--- src/rtl/fetch_unit_pkg.sv ---
// fetch_unit_pkg: shared fetch-stage types and constants
package fetch_unit_pkg;
  typedef enum logic [1:0] {BOOT, RUN, STALL, STALL_REDIR} state_t;
  localparam logic [31:0] NOP_INSTR = 32'h0;
  localparam logic [31:0] DEF_RESET_PC = 32'd0;
  localparam logic [31:0] DEF_RESET_NPC = 32'd4;
  localparam logic [31:0] PC_INC = 32'd4;
endpackage

--- src/rtl/fetch_unit_redirect_latch.sv ---
// redirect_latch: holds a branch target seen during a stall; live target takes priority
module redirect_latch (
  input  logic        clk,
  input  logic        reset,
  input  logic        load,
  input  logic        clear,
  input  logic        sel_live,
  input  logic [31:0] live_target,
  output logic [31:0] target,
  output logic        pending
);
  logic [31:0] held;
  always_ff @(posedge clk or negedge reset)
    if (!reset) begin
      held <= '0;
      pending <= 1'b0;
    end else if (load) begin
      held <= live_target & ~32'h3;
      pending <= 1'b1;
    end else if (clear) begin
      held <= '0;
      pending <= 1'b0;
    end
  assign target = sel_live ? live_target & ~32'h3 : held;
endmodule

--- src/rtl/fetch_unit.sv ---
// fetch_unit: PC/nPC sequencing with delayed-branch redirect, stall handling and IF/ID register
module fetch_unit
  import fetch_unit_pkg::*;
#(
  parameter logic [31:0] RESET_PC = DEF_RESET_PC,
  parameter logic [31:0] RESET_NPC = DEF_RESET_NPC,
  parameter int ADDR_W = 9
) (
  input  logic              clk,
  input  logic              reset,
  input  logic              pc_enable,
  input  logic              load_enable,
  input  logic              branch_taken,
  input  logic [31:0]       branch_target,
  output logic [ADDR_W-1:0] imem_addr,
  input  logic [31:0]       imem_data,
  output logic [31:0]       pc_out,
  output logic [31:0]       npc_out,
  output logic [31:0]       if_id_instr,
  output logic [31:0]       if_id_pc,
  output logic              if_id_valid,
  output logic              redirect_pending
);
  state_t state, state_nx;
  logic [31:0] target, npc_nx;
  logic adv, load, clear;
  assign adv = pc_enable && state != BOOT;
  assign load = !pc_enable && branch_taken && state != BOOT;
  assign clear = adv && state == STALL_REDIR;
  redirect_latch u_latch (
    .clk(clk), .reset(reset), .load(load), .clear(clear), .sel_live(branch_taken),
    .live_target(branch_target), .target(target), .pending(redirect_pending)
  );
  always_comb begin
    state_nx = (state == BOOT || pc_enable) ? RUN :
               branch_taken ? STALL_REDIR :
               state == RUN ? STALL : state;
    npc_nx = (branch_taken || state == STALL_REDIR) ? target : npc_out + PC_INC;
  end
  always_ff @(posedge clk or negedge reset)
    if (!reset) begin
      state <= BOOT;
      pc_out <= RESET_PC;
      npc_out <= RESET_NPC;
      if_id_instr <= NOP_INSTR;
      if_id_pc <= '0;
      if_id_valid <= 1'b0;
    end else begin
      state <= state_nx;
      if (adv) begin
        pc_out <= npc_out;
        npc_out <= npc_nx;
      end
      if (state == BOOT) begin
        if_id_instr <= NOP_INSTR;
        if_id_valid <= 1'b0;
      end else if (load_enable) begin
        if_id_instr <= imem_data;
        if_id_pc <= pc_out;
        if_id_valid <= 1'b1;
      end
    end
  assign imem_addr = pc_out[ADDR_W-1:0];
endmodule

--- config.mk ---
export PLATFORM = asap7
export DESIGN_NAME = fetch_unit
export DESIGN_NICKNAME = d
export VERILOG_FILES = /design/src/rtl/fetch_unit_pkg.sv /design/src/rtl/fetch_unit_redirect_latch.sv /design/src/rtl/fetch_unit.sv
export SDC_FILE = /design/constraint.sdc
export NUM_CORES = 1
export LEC_CHECK = 0
export ABC_AREA = 1
export BUFFER_PORTS_ARGS = -buffer_cell BUFx2_ASAP7_75t_R
export CAP_MARGIN = 20
export CORE_ASPECT_RATIO = 0.6
export CORE_UTILIZATION = 30
export CORNER = WC
export DETAILED_ROUTE_END_ITERATION = 8
export PLACE_DENSITY_LB_ADDON = 0.3
export SKIP_LAST_GASP = 1
export SLEW_MARGIN = 20
export SYNTH_ARGS = -nofsm -noshare
export SYNTH_HDL_FRONTEND = slang
export SYNTH_SLANG_ARGS = --single-unit
export TNS_END_PERCENT = 10
--- constraint.sdc ---
# times in ps, capacitances in fF
create_clock -name clk -period 445 [get_ports clk]
set_clock_uncertainty 20 [all_clocks]
set_input_delay 44.5 -clock clk [delete_from_list [all_inputs] [get_ports clk]]
set_output_delay 44.5 -clock clk [all_outputs]
set_load 2 [all_outputs]
==> flow_metrics.env, run 1 <==
export IMPL_slowest_delay_ps=119
export IMPL_critPathRequiredTime_ps=381
export IMPL_p_leak_nw=1526
export IMPL_finalSetupTns_ps=0
export IMPL_pin_count=208
export IMPL_grt_overflow_total=0
export IMPL_synth_seq_cells=156
export IMPL_gp_congestion=0.5779
export IMPL_critPathSlowestCell="DFFASRHQNx1"
export IMPL_fin_hold_ws_ps=2.895
export IMPL_place_ws_ps=13.07
export IMPL_stdcell_count=1575
export IMPL_report_final_slew_viol_count=0
export IMPL_fin_total_pwr_mw=1.068
export IMPL_root_buffer="BUFx8"
export IMPL_worst_slew_pin_slew_ps=177.1
export IMPL_synth_area_top_cells="DFFASRHQNx1 (48%), AO21x1 (7.3%), NOR2x1 (6.7%), INVx1 (5.8%), BUFx2 (5.2%)"
export IMPL_final_nets=1489
export IMPL_wl_um=3306
export IMPL_finalInstanceArea_um2=165.8
export IMPL_synthTopCellsByCount="INVx1 (163), DFFASRHQNx1 (156), AO21x1 (103)"
export IMPL_start_kind="register"
export IMPL_p_per_area_nw_per_um2=6442
export IMPL_endpoint_kind="output port"
export IMPL_maxCapViolations=0
export IMPL_cp_cell_sequence="BUFx2, INVx1, BUFx2"
export IMPL_path_class="register to output port"
export IMPL_status="complete, no violations"
export IMPL_final_setup_worst_slack_ps=1.988
export IMPL_fmax_ghz=2.257
export IMPL_path_buf_inv=3
export IMPL_grt_pass1_wl_um=4956
export IMPL_cts_buffers=17
export IMPL_syn_mean_instance_area_um2=0.1351
export IMPL_holdCritPathClass="input pin to register"
export IMPL_drcViolationCount=0
export IMPL_clock_latency_ps=115
export IMPL_synth_comb_area_leader="compound AO/OA/AOI/OAI gates"
export IMPL_viasPerCell=6.386
export IMPL_die_area_um2=497.3
export IMPL_synthCells=910
export IMPL_hpwl_um=2403
export IMPL_drtIter0Drc=193
export IMPL_synth_seq_area_share=0.4811
export IMPL_cts_htree_levels=4
export IMPL_port_buffers=197
export IMPL_wl_per_cell_um=2.099
export IMPL_ys_dominant_reg_cell="DFFASRHQNx1"
export IMPL_clkTransAtPathRegs_ps=19
export IMPL_async_reset_ff_frac=1.000
export IMPL_synth_top_area_share=0.4811
export IMPL_grt_max_degree=80
export IMPL_dieWidth_um=28.13
export IMPL_synth_simple_area_share=0.1739
export IMPL_start_util=0.3062
export IMPL_slew_headroom=0.4466
export IMPL_syn_to_final_growth_pct=34.87
export IMPL_hold_viol=0
export IMPL_grt_usage=0.07941
export IMPL_tritoncts="done"
export IMPL_synth_xor_xnor_area_share=0.002609
export IMPL_ir_drop_uv=3001
export IMPL_ctsLongestPathBuffers=2
export IMPL_final_min_clock_period_ps=443.0
export IMPL_num_rows=57
export IMPL_rsz0062_at_grt="yes"
export IMPL_period_share=0.9955
export IMPL_syn_area_um2=122.9
export IMPL_drtPass1Iterations=4
export IMPL_fin_util=0.4130
export IMPL_crit_top_cell="BUFx2"
export IMPL_grt_pass1_vias=8823
export IMPL_placed_area_um2=144.7
export IMPL_yosys_area_top_type="DFFASRHQNx1"
export IMPL_yosys_cell_types_count=30
export IMPL_insertedDiodeCount=0
export IMPL_cts_sinks=156
export IMPL_synth_warning_count=1
export IMPL_drive_above_1_share=0.3589
export IMPL_coreArea_um2=401.4
export IMPL_worstPathMaxFanout=3
export IMPL_dp_cells=1353
export IMPL_crit_family="buffers and inverters"
export IMPL_synth_compound_area_frac=0.2212
export IMPL_die_h_um=17.68
export IMPL_finalSetupViolations=0
export IMPL_drt_antenna_violating_nets=0
export IMPL_synth_fa_ha_area_frac=0
export IMPL_arrival_ps=379
export IMPL_vias=10058
export IMPL_cts_setup_buffers=0
export IMPL_synth_most_common_cell="INVx1"
==> layer usage <==
layer	wire (um)	global-route usage	vias up
M7	0	0	-
M6	4	0	0
M5	118	0.02148	2
M4	343	0.02796	154
M3	1294	0.1239	652
M2	1545	0.2227	5509
M1	-	-	3741
==> where the power goes <==
| group | leakage (nW) | internal, mW | switching, mW |
|---|---|---|---|
| sequential | 358 | 0.325 | 0.0340 |
| combinational | 1020 | 0.145 | 0.176 |
| clock | 148 | 0.243 | 0.144 |
==> cell families after synthesis <==
group	count (synthesis)
buf+inv	265
compound gates	254
simple gates	231
flops	156
xor+xnor	2
other cells	2
==> worst min-delay path, cell delays in order <==
cell and delay (ps):
BUFx2 24, BUFx2 29, BUFx2 28, AO32x1 33
==> cells in the final DEF, fill, tap and decap left out, drive strengths merged, types with 5 or more instances in the layout <==
| cell | netlist | layout |
|---|---|---|
| OAI22 | 7 | 7 |
| OA21 | 24 | 24 |
| NAND3 | 7 | 7 |
| AOI22 | 7 | 7 |
| OAI21 | 28 | 28 |
| AO22 | 33 | 33 |
| AO32 | 31 | 31 |
| TIEHI | 1 | 156 |
| TIELO | 1 | 8 |
| AND3 | 30 | 30 |
| AND2 | 16 | 16 |
| DFFASRHQN | 156 | 156 |
| AOI21 | 18 | 18 |
| NAND2 | 71 | 71 |
| AO21 | 103 | 103 |
| BUF | 99 | 452 |
| INV | 166 | 173 |
| NOR2 | 97 | 97 |
| NOR3 | 5 | 5 |
==> path summary, 6_finish.rpt <==
kind | start | end | depth (start not counted) | slack (ps)
max in group asynchronous | reset | npc_out[2] | 5 | 286
setup reg to reg | npc_out[8] | npc_out[31] | 8 | 2
hold / removal | branch_target[4] | u_latch.held[4] | 4 | 3
setup / recovery | npc_out[15] | npc_out[15] | 3 | 2
hold reg to reg | npc_out[24] | npc_out[24] | 1 | 78
min in group asynchronous | reset | npc_out[22] | 5 | 13
==> sequential cells by signal (all words and copies together), names as in the netlist <==
signal,count
if_id_valid,1
pc_out,30
if_id_pc,30
u_latch.held,30
u_latch.pending,1
npc_out,30
state,2
if_id_instr,32
==> final cells by class <==
class	instances	area [um2]
Tie cell	164	7.173
Fill cell	2179	235.6
Clock buffer	24	6.386
Timing Repair Buffer	428	32.05
Tap cell	143	4.170
Clock inverter	7	0.6561
Inverter	166	7.334
Sequential cell	156	59.14
Multi-Input combinational cell	487	48.89
==> what timing repair did <==
action / CTS / global route
setup endpoints to repair: 0 / 23
endpoints found under the hold margin: 127 / 0
hold buffers: 191 / 0
Note: power is estimated with default switching activity, not from simulation.
==> inputs of run 2 (changes only) <==
--- a/config.mk
+++ b/config.mk
@@ -9,7 +9,7 @@
 export BUFFER_PORTS_ARGS = -buffer_cell BUFx2_ASAP7_75t_R
 export CAP_MARGIN = 20
 export CORE_ASPECT_RATIO = 0.6
-export CORE_UTILIZATION = 30
+export CORE_UTILIZATION = 45
 export CORNER = WC
 export DETAILED_ROUTE_END_ITERATION = 8
 export PLACE_DENSITY_LB_ADDON = 0.3
==> constraint.sdc (replaced) <==
# times in ps, capacitances in fF
create_clock -name clk -period 470 [get_ports clk]
set_clock_uncertainty 20 [all_clocks]
set_input_delay 47 -clock clk [delete_from_list [all_inputs] [get_ports clk]]
set_output_delay 47 -clock clk [all_outputs]
set_load 2 [all_outputs]
==> run 2 against run 1 <==
Global-route usage grew 2.8 points. Clock-buffer cell count is the same. Non-clock buffer count shrank 35. Total power shrank 6.2%. Routed wire length shrank 8.9%. Via count shrank 2.0%. Flip-flop and latch count is the same. Worst setup slack gained 21 ps. Sequential share of layout area grew 0.86 points. Register-to-register slack gained 21 ps.
==> flow_metrics.env, run 2 (synthesized netlist as in run 1, its figures left out) <==
export IMPL_pin_count=208
export IMPL_hpwl_um=2158
export IMPL_worst_slew_pin_slew_ps=165.0
export IMPL_grt_usage=0.1075
export IMPL_finalSetupViolations=0
export IMPL_clkTransAtPathRegs_ps=19
export IMPL_status="complete, no violations"
export IMPL_report_final_slew_viol_count=0
export IMPL_die_area_um2=345.4
export IMPL_hold_viol=0
export IMPL_dieWidth_um=23.34
export IMPL_die_h_um=14.80
export IMPL_clock_latency_ps=113
export IMPL_fin_total_pwr_mw=1.002
export IMPL_finalSetupTns_ps=0
export IMPL_final_nets=1454
export IMPL_slew_headroom=0.4845
export IMPL_wl_m3_um=1243
export IMPL_port_buffers=197
export IMPL_wl_per_cell_um=2.019
export IMPL_holdCritPathClass="input pin to register"
export IMPL_ff2ff_path_depth=8
export IMPL_syn_to_final_growth_pct=31.69
export IMPL_ir_drop_uv=3845
export IMPL_cts_buffers=17
export IMPL_grt_overflow_total=0
export IMPL_m4_length_um=388
export IMPL_wl_m2_um=1268
export IMPL_critical_path_cell_count=8
export IMPL_drtPass1Iterations=4
export IMPL_drive_above_1_share=0.3433
export IMPL_cts_sinks=156
export IMPL_grt_max_degree=63
export IMPL_slowest_delay_ps=106
export IMPL_cts_htree_levels=4
export IMPL_endpoint_kind="register"
export IMPL_start_kind="register"
export IMPL_startpoint="npc_out[2]"
export IMPL_cts_setup_buffers=0
export IMPL_ctsLongestPathBuffers=2
export IMPL_grt_pass1_vias=8980
export IMPL_arrival_ps=501
export IMPL_n_fill_cell=1398
export IMPL_path_buf_inv=0
export IMPL_mostFrequentLayoutCells="BUFx2 (379), INVx1 (162), DFFASRHQNx1 (156), TIEHIx1 (156), AO21x1 (103)"
export IMPL_dr_max_layer_used="M5"
export IMPL_critPathSlowestCell="DFFASRHQNx1"
export IMPL_largest_register="if_id_instr"
export IMPL_drcViolationCount=0
export IMPL_fin_hold_ws_ps=4.026
export IMPL_root_buffer="BUFx8"
export IMPL_cp_cell_sequence="NOR2x2, NAND2x2, NOR2x1, NAND2x1, NOR2x1, NAND2x1, AOI21x1, AOI21x1"
export IMPL_grt_pass1_wl_um=4664
export IMPL_final_min_clock_period_ps=446.8
export IMPL_insertedDiodeCount=0
export IMPL_path_class="register to register"
export IMPL_viasPerCell=6.609
export IMPL_coreArea_um2=270.0
export IMPL_tritoncts="done"
export IMPL_gp_congestion=0.5921
export IMPL_maxCapViolations=0
export IMPL_crit_end="npc_out[13]"
export IMPL_crit_family="simple AND/OR/NAND/NOR gates"
export IMPL_reg2reg_to="npc_out[13]"
export IMPL_drtIter0Drc=253
export IMPL_worstPathMaxFanout=7
export IMPL_fmax_ghz=2.238
export IMPL_worst_r2r_setup_slack_ps=23
export IMPL_rsz0062_at_grt="no"
export IMPL_p_per_area_nw_per_um2=6187
export IMPL_layout_commonest_cell="BUFx2"
export IMPL_wl_um=3012
export IMPL_critPathRequiredTime_ps=524
export IMPL_start_util=0.4553
export IMPL_drt_antenna_violating_nets=0
export IMPL_rr_startpoint="npc_out[2]"
export IMPL_vias=9860
export IMPL_num_rows=47
export IMPL_largest_reg_flops=32
export IMPL_period_share=0.9506
export IMPL_p_leak_nw=1483
[run 2: cell count changes in the layout (fill, tap and decap cells not counted), sizes merged]
cell,before,now
BUF,452,417
INV,173,174
[run 2: worst reg2reg max path: cells and delay by family, from the launching register on]
| family | cells | stage delay, ps |
|---|---|---|
| compound gates | 2 | 45 |
| simple gates | 6 | 239 |
| flops | 1 | 106 |
[run 2: metal layers]
metal  up-vias  global-route usage
M7           -                   0
M6           0                   0
M5           0             0.02530
M4         146             0.03845
M3         717              0.1774
M2        5325              0.2924
M1        3672                   -
[run 2: worst min-delay path by stage]
stage                                  from                to  slack [ps]  cells after the start
after floorplan                       reset        npc_out[2]         -16                      0
after global placement                reset      if_id_pc[21]          57                      1
after detailed placement              reset      if_id_pc[23]          57                      1
after CTS                 branch_target[19]  u_latch.held[19]        0.02                      4
after global routing      branch_target[25]  u_latch.held[25]         0.6                      4
final                     branch_target[23]  u_latch.held[23]           4                      4
[run 2: metrics by stage]
stage / area [um2] / setup slack (ps) / utilization / instances
after detailed placement: 142.3 / 32.62 / 0.5271 / 1291
after floorplan: 130.0 / 53.58 / - / 1072
after CTS: 161.7 / 26.71 / 0.5990 / 1490
after global routing: 161.9 / 6.421 / 0.5996 / 1492
after global placement: 142.3 / 38.36 / 0.5271 / 1291
final: 161.9 / 23.21 / 0.5996 / 1492
[run 2: power breakdown]
group          switching (mW)  total [mW]  internal, mW  leakage, nW
Clock                   0.134       0.369         0.235          150
Combinational           0.160       0.291         0.130          975
Sequential             0.0343       0.342         0.307          358
[run 2: final cells by class]
type                            instances  area [um2]  area share
Clock buffer                           24       6.517     0.04026
Clock inverter                          8      0.6415    0.003963
Inverter                              166       7.334     0.04530
Multi-Input combinational cell        487       48.89      0.3020
Sequential cell                       156       59.14      0.3653
Tap cell                               94       2.741     0.01693
Tie cell                              164       7.173     0.04431
Timing Repair Buffer                  393       29.45      0.1819
[run 2: what timing repair did]
item,CTS,global route
setup endpoints to repair,0,0
hold endpoints to repair,131,2
hold buffers,167,2
==> inputs of run 3 (changes only) <==
--- a/config.mk
+++ b/config.mk
@@ -7,12 +7,14 @@
 export LEC_CHECK = 0
 export ABC_AREA = 1
 export BUFFER_PORTS_ARGS = -buffer_cell BUFx2_ASAP7_75t_R
-export CAP_MARGIN = 20
+export CAP_MARGIN = 10
 export CORE_ASPECT_RATIO = 0.6
 export CORE_UTILIZATION = 45
 export CORNER = WC
+export CTS_BUF_LIST = BUFx2_ASAP7_75t_R
 export DETAILED_ROUTE_END_ITERATION = 8
 export PLACE_DENSITY_LB_ADDON = 0.3
+export REMOVE_ABC_BUFFERS = 1
 export SKIP_LAST_GASP = 1
 export SLEW_MARGIN = 20
 export SYNTH_ARGS = -nofsm -noshare
==> run 3 against run 2 <==
Sequential share of layout area down 0.70 points. Critical path type unchanged. Final area increased by 2.0%. Flip-flop and latch count is the same. Die area did not move. Sequential power about the same. Routed wire length is 8.3% higher. Cell count up 7.4%. Clock-buffer cell count decreased by 1. Highest routed layer is now M6. Utilization up 1.2 points.
==> flow_metrics.env, run 3 (synthesized netlist as in run 1, its figures left out) <==
export IMPL_final_min_clock_period_ps=456.3
export IMPL_drtIter0Drc=229
export IMPL_placed_area_um2=142.3
export IMPL_drtPass1Iterations=4
export IMPL_wl_per_cell_um=2.036
export IMPL_largest_reg_flops=32
export IMPL_p_int_mw=0.4904
export IMPL_wl_m2_um=1239
export IMPL_critPathSlowestCell="DFFASRHQNx1"
export IMPL_ctsLongestPathBuffers=2
export IMPL_insertedDiodeCount=0
export IMPL_cts_sinks=156
export IMPL_cp_cell_sequence="NOR2x2, NAND2x1, NOR2x2, NAND3x1, AND2x2, OAI21x1, OAI21x1"
export IMPL_drive_above_1_share=0.3930
export IMPL_syn_to_final_growth_pct=34.28
export IMPL_rr_startpoint="npc_out[8]"
export IMPL_drt_antenna_violating_nets=0
export IMPL_arrival_ps=537
export IMPL_n_fill_cell=1452
export IMPL_num_rows=47
export IMPL_die_h_um=14.80
export IMPL_path_class="register to register"
export IMPL_cts_buffers=17
export IMPL_maxCapViolations=0
export IMPL_grt_max_degree=92
export IMPL_grt_pass1_wl_um=4891
export IMPL_critPathRequiredTime_ps=551
export IMPL_hold_depth=5
export IMPL_final_nets=1565
export IMPL_holdCritPathClass="input pin to register"
export IMPL_report_final_slew_viol_count=0
export IMPL_hp_start="load_enable"
export IMPL_mostFrequentLayoutCells="BUFx2 (510), INVx1 (160), DFFASRHQNx1 (156), TIEHIx1 (156), AO21x1 (103)"
export IMPL_start_kind="register"
export IMPL_stdcell_count=1603
export IMPL_min_to="if_id_pc[8]"
export IMPL_p_switching_mw=0.3067
export IMPL_dp_cells=1292
export IMPL_dieWidth_um=23.34
export IMPL_gp_congestion=0.6273
export IMPL_worst_slew_pin_slew_ps=212.8
export IMPL_place_ws_ps=24.11
export IMPL_slowest_delay_ps=148
export IMPL_hold_viol=0
export IMPL_root_buffer="BUFx2"
export IMPL_m4_length_um=442
export IMPL_p_comb_frac=0.388
export IMPL_clkTransAtPathRegs_ps=61
export IMPL_start_util=0.4553
export IMPL_grt_usage=0.1140
export IMPL_worstPathMaxFanout=6
export IMPL_reg2reg_to="npc_out[26]"
export IMPL_fmax_ghz=2.192
export IMPL_drcViolationCount=0
export IMPL_slew_headroom=0.3350
export IMPL_cts_htree_levels=4
export IMPL_status="complete, no violations"
export IMPL_grt_pass1_vias=9559
export IMPL_tritoncts="done"
export IMPL_final_setup_worst_slack_ps=13.71
export IMPL_seqPwrFrac=0.425
export IMPL_rsz0062_at_grt="yes"
export IMPL_hpwl_um=2160
export IMPL_grt_overflow_total=0
export IMPL_swShare=0.3841
export IMPL_finalInstanceArea_um2=165.1
export IMPL_period_share=0.9708
export IMPL_endpoint_kind="register"
export IMPL_regArea_um2=59.14
export IMPL_p_clk_frac=0.187
export IMPL_finalSetupViolations=0
export IMPL_multi_input_area_um2=48.89
export IMPL_ff2ff_path_depth=7
export IMPL_layout_commonest_cell="BUFx2"
export IMPL_pin_count=208
export IMPL_wl_m3_um=1451
export IMPL_wl_um=3263
export IMPL_viasPerCell=6.604
export IMPL_largest_register="if_id_instr"
export IMPL_worst_r2r_setup_slack_ps=14
export IMPL_port_buffers=197
export IMPL_die_area_um2=345.4
export IMPL_clock_latency_ps=136
export IMPL_p_leak_nw=1478
export IMPL_p_per_area_nw_per_um2=4838
export IMPL_coreArea_um2=270.0
export IMPL_ir_drop_uv=2233
export IMPL_vias=10587
[run 3: changes by cell type in the layout (fill, tap and decap cells not counted), moves of 2 or more]
cell     change
BUFx10       -3
BUFx16f     -16
BUFx2      +131
BUFx3        +4
BUFx8        -4
INVx1        -2
INVx2        +7
INVx3        -3
[run 3: final cells by class]
class / count / share of cell area
clock buffers: 23 / 0.01016
flip-flops and latches: 156 / 0.3583
inverters: 166 / 0.04461
well taps: 94 / 0.01661
clock inverters: 9 / 0.003622
multi-input cells: 487 / 0.2962
tie cells: 164 / 0.04346
repair buffers: 504 / 0.2271
[run 3: through the flow]
stage / util / power [mW] / setup TNS (ps) / hold slack, ps
5_1_grt: 0.6114 / 0.8293 / -15.70 / -0.4468
3_5_place_dp: 0.5272 / 0.6143 / 0 / 50.95
2_1_floorplan: - / 0.5187 / -28466 / -15.84
3_3_place_gp: 0.5272 / 0.6118 / 0 / 49.92
4_1_cts: 0.6067 / 0.7951 / 0 / 3.966
6_report: 0.6114 / 0.7985 / 0 / 15.20
[run 3: power by group through the flow]
stage,sequential [mW],clock [mW],combinational (mW)
floorplan,0.343,0,0.176
global placement,0.346,0,0.266
detailed placement,0.346,0,0.268
CTS,0.339,0.152,0.304
global route,0.342,0.161,0.326
finish,0.339,0.149,0.310
[run 3: timing repair]
action | in CTS | in global routing
endpoints found under the hold margin | 244 | 14
setup buffers | 0 | 3
hold buffers | 262 | 14
endpoints found under the setup margin | 0 | 6
[run 3: critical path: cells and delay by family (launching register included)]
kind / cells / cell delay (ps)
AO/OA/AOI/OAI: 2 / 29
AND/OR/NAND/NOR: 5 / 223
flip-flops: 1 / 148
[run 3: worst max path at each step]
stage                        endpoint  cells past startpoint         from
after detailed placement  npc_out[13]                      8   npc_out[2]
final                     npc_out[26]                      7   npc_out[8]
after floorplan           npc_out[16]                      6     state[1]
after global placement    npc_out[13]                      8   npc_out[2]
after CTS                 npc_out[13]                      8   npc_out[2]
after global routing      npc_out[15]                      2  npc_out[15]
[run 3: layer usage]
metal / GRT usage / vias to the layer above / share of wire
M2: 0.2855 / 5701 / 0.38
M6: 0 / 0 / 0.00031
M4: 0.04106 / 171 / 0.14
M1: - / 3894 / -
M7: 0 / - / 0
M5: 0.02760 / 2 / 0.039
M3: 0.2077 / 819 / 0.44
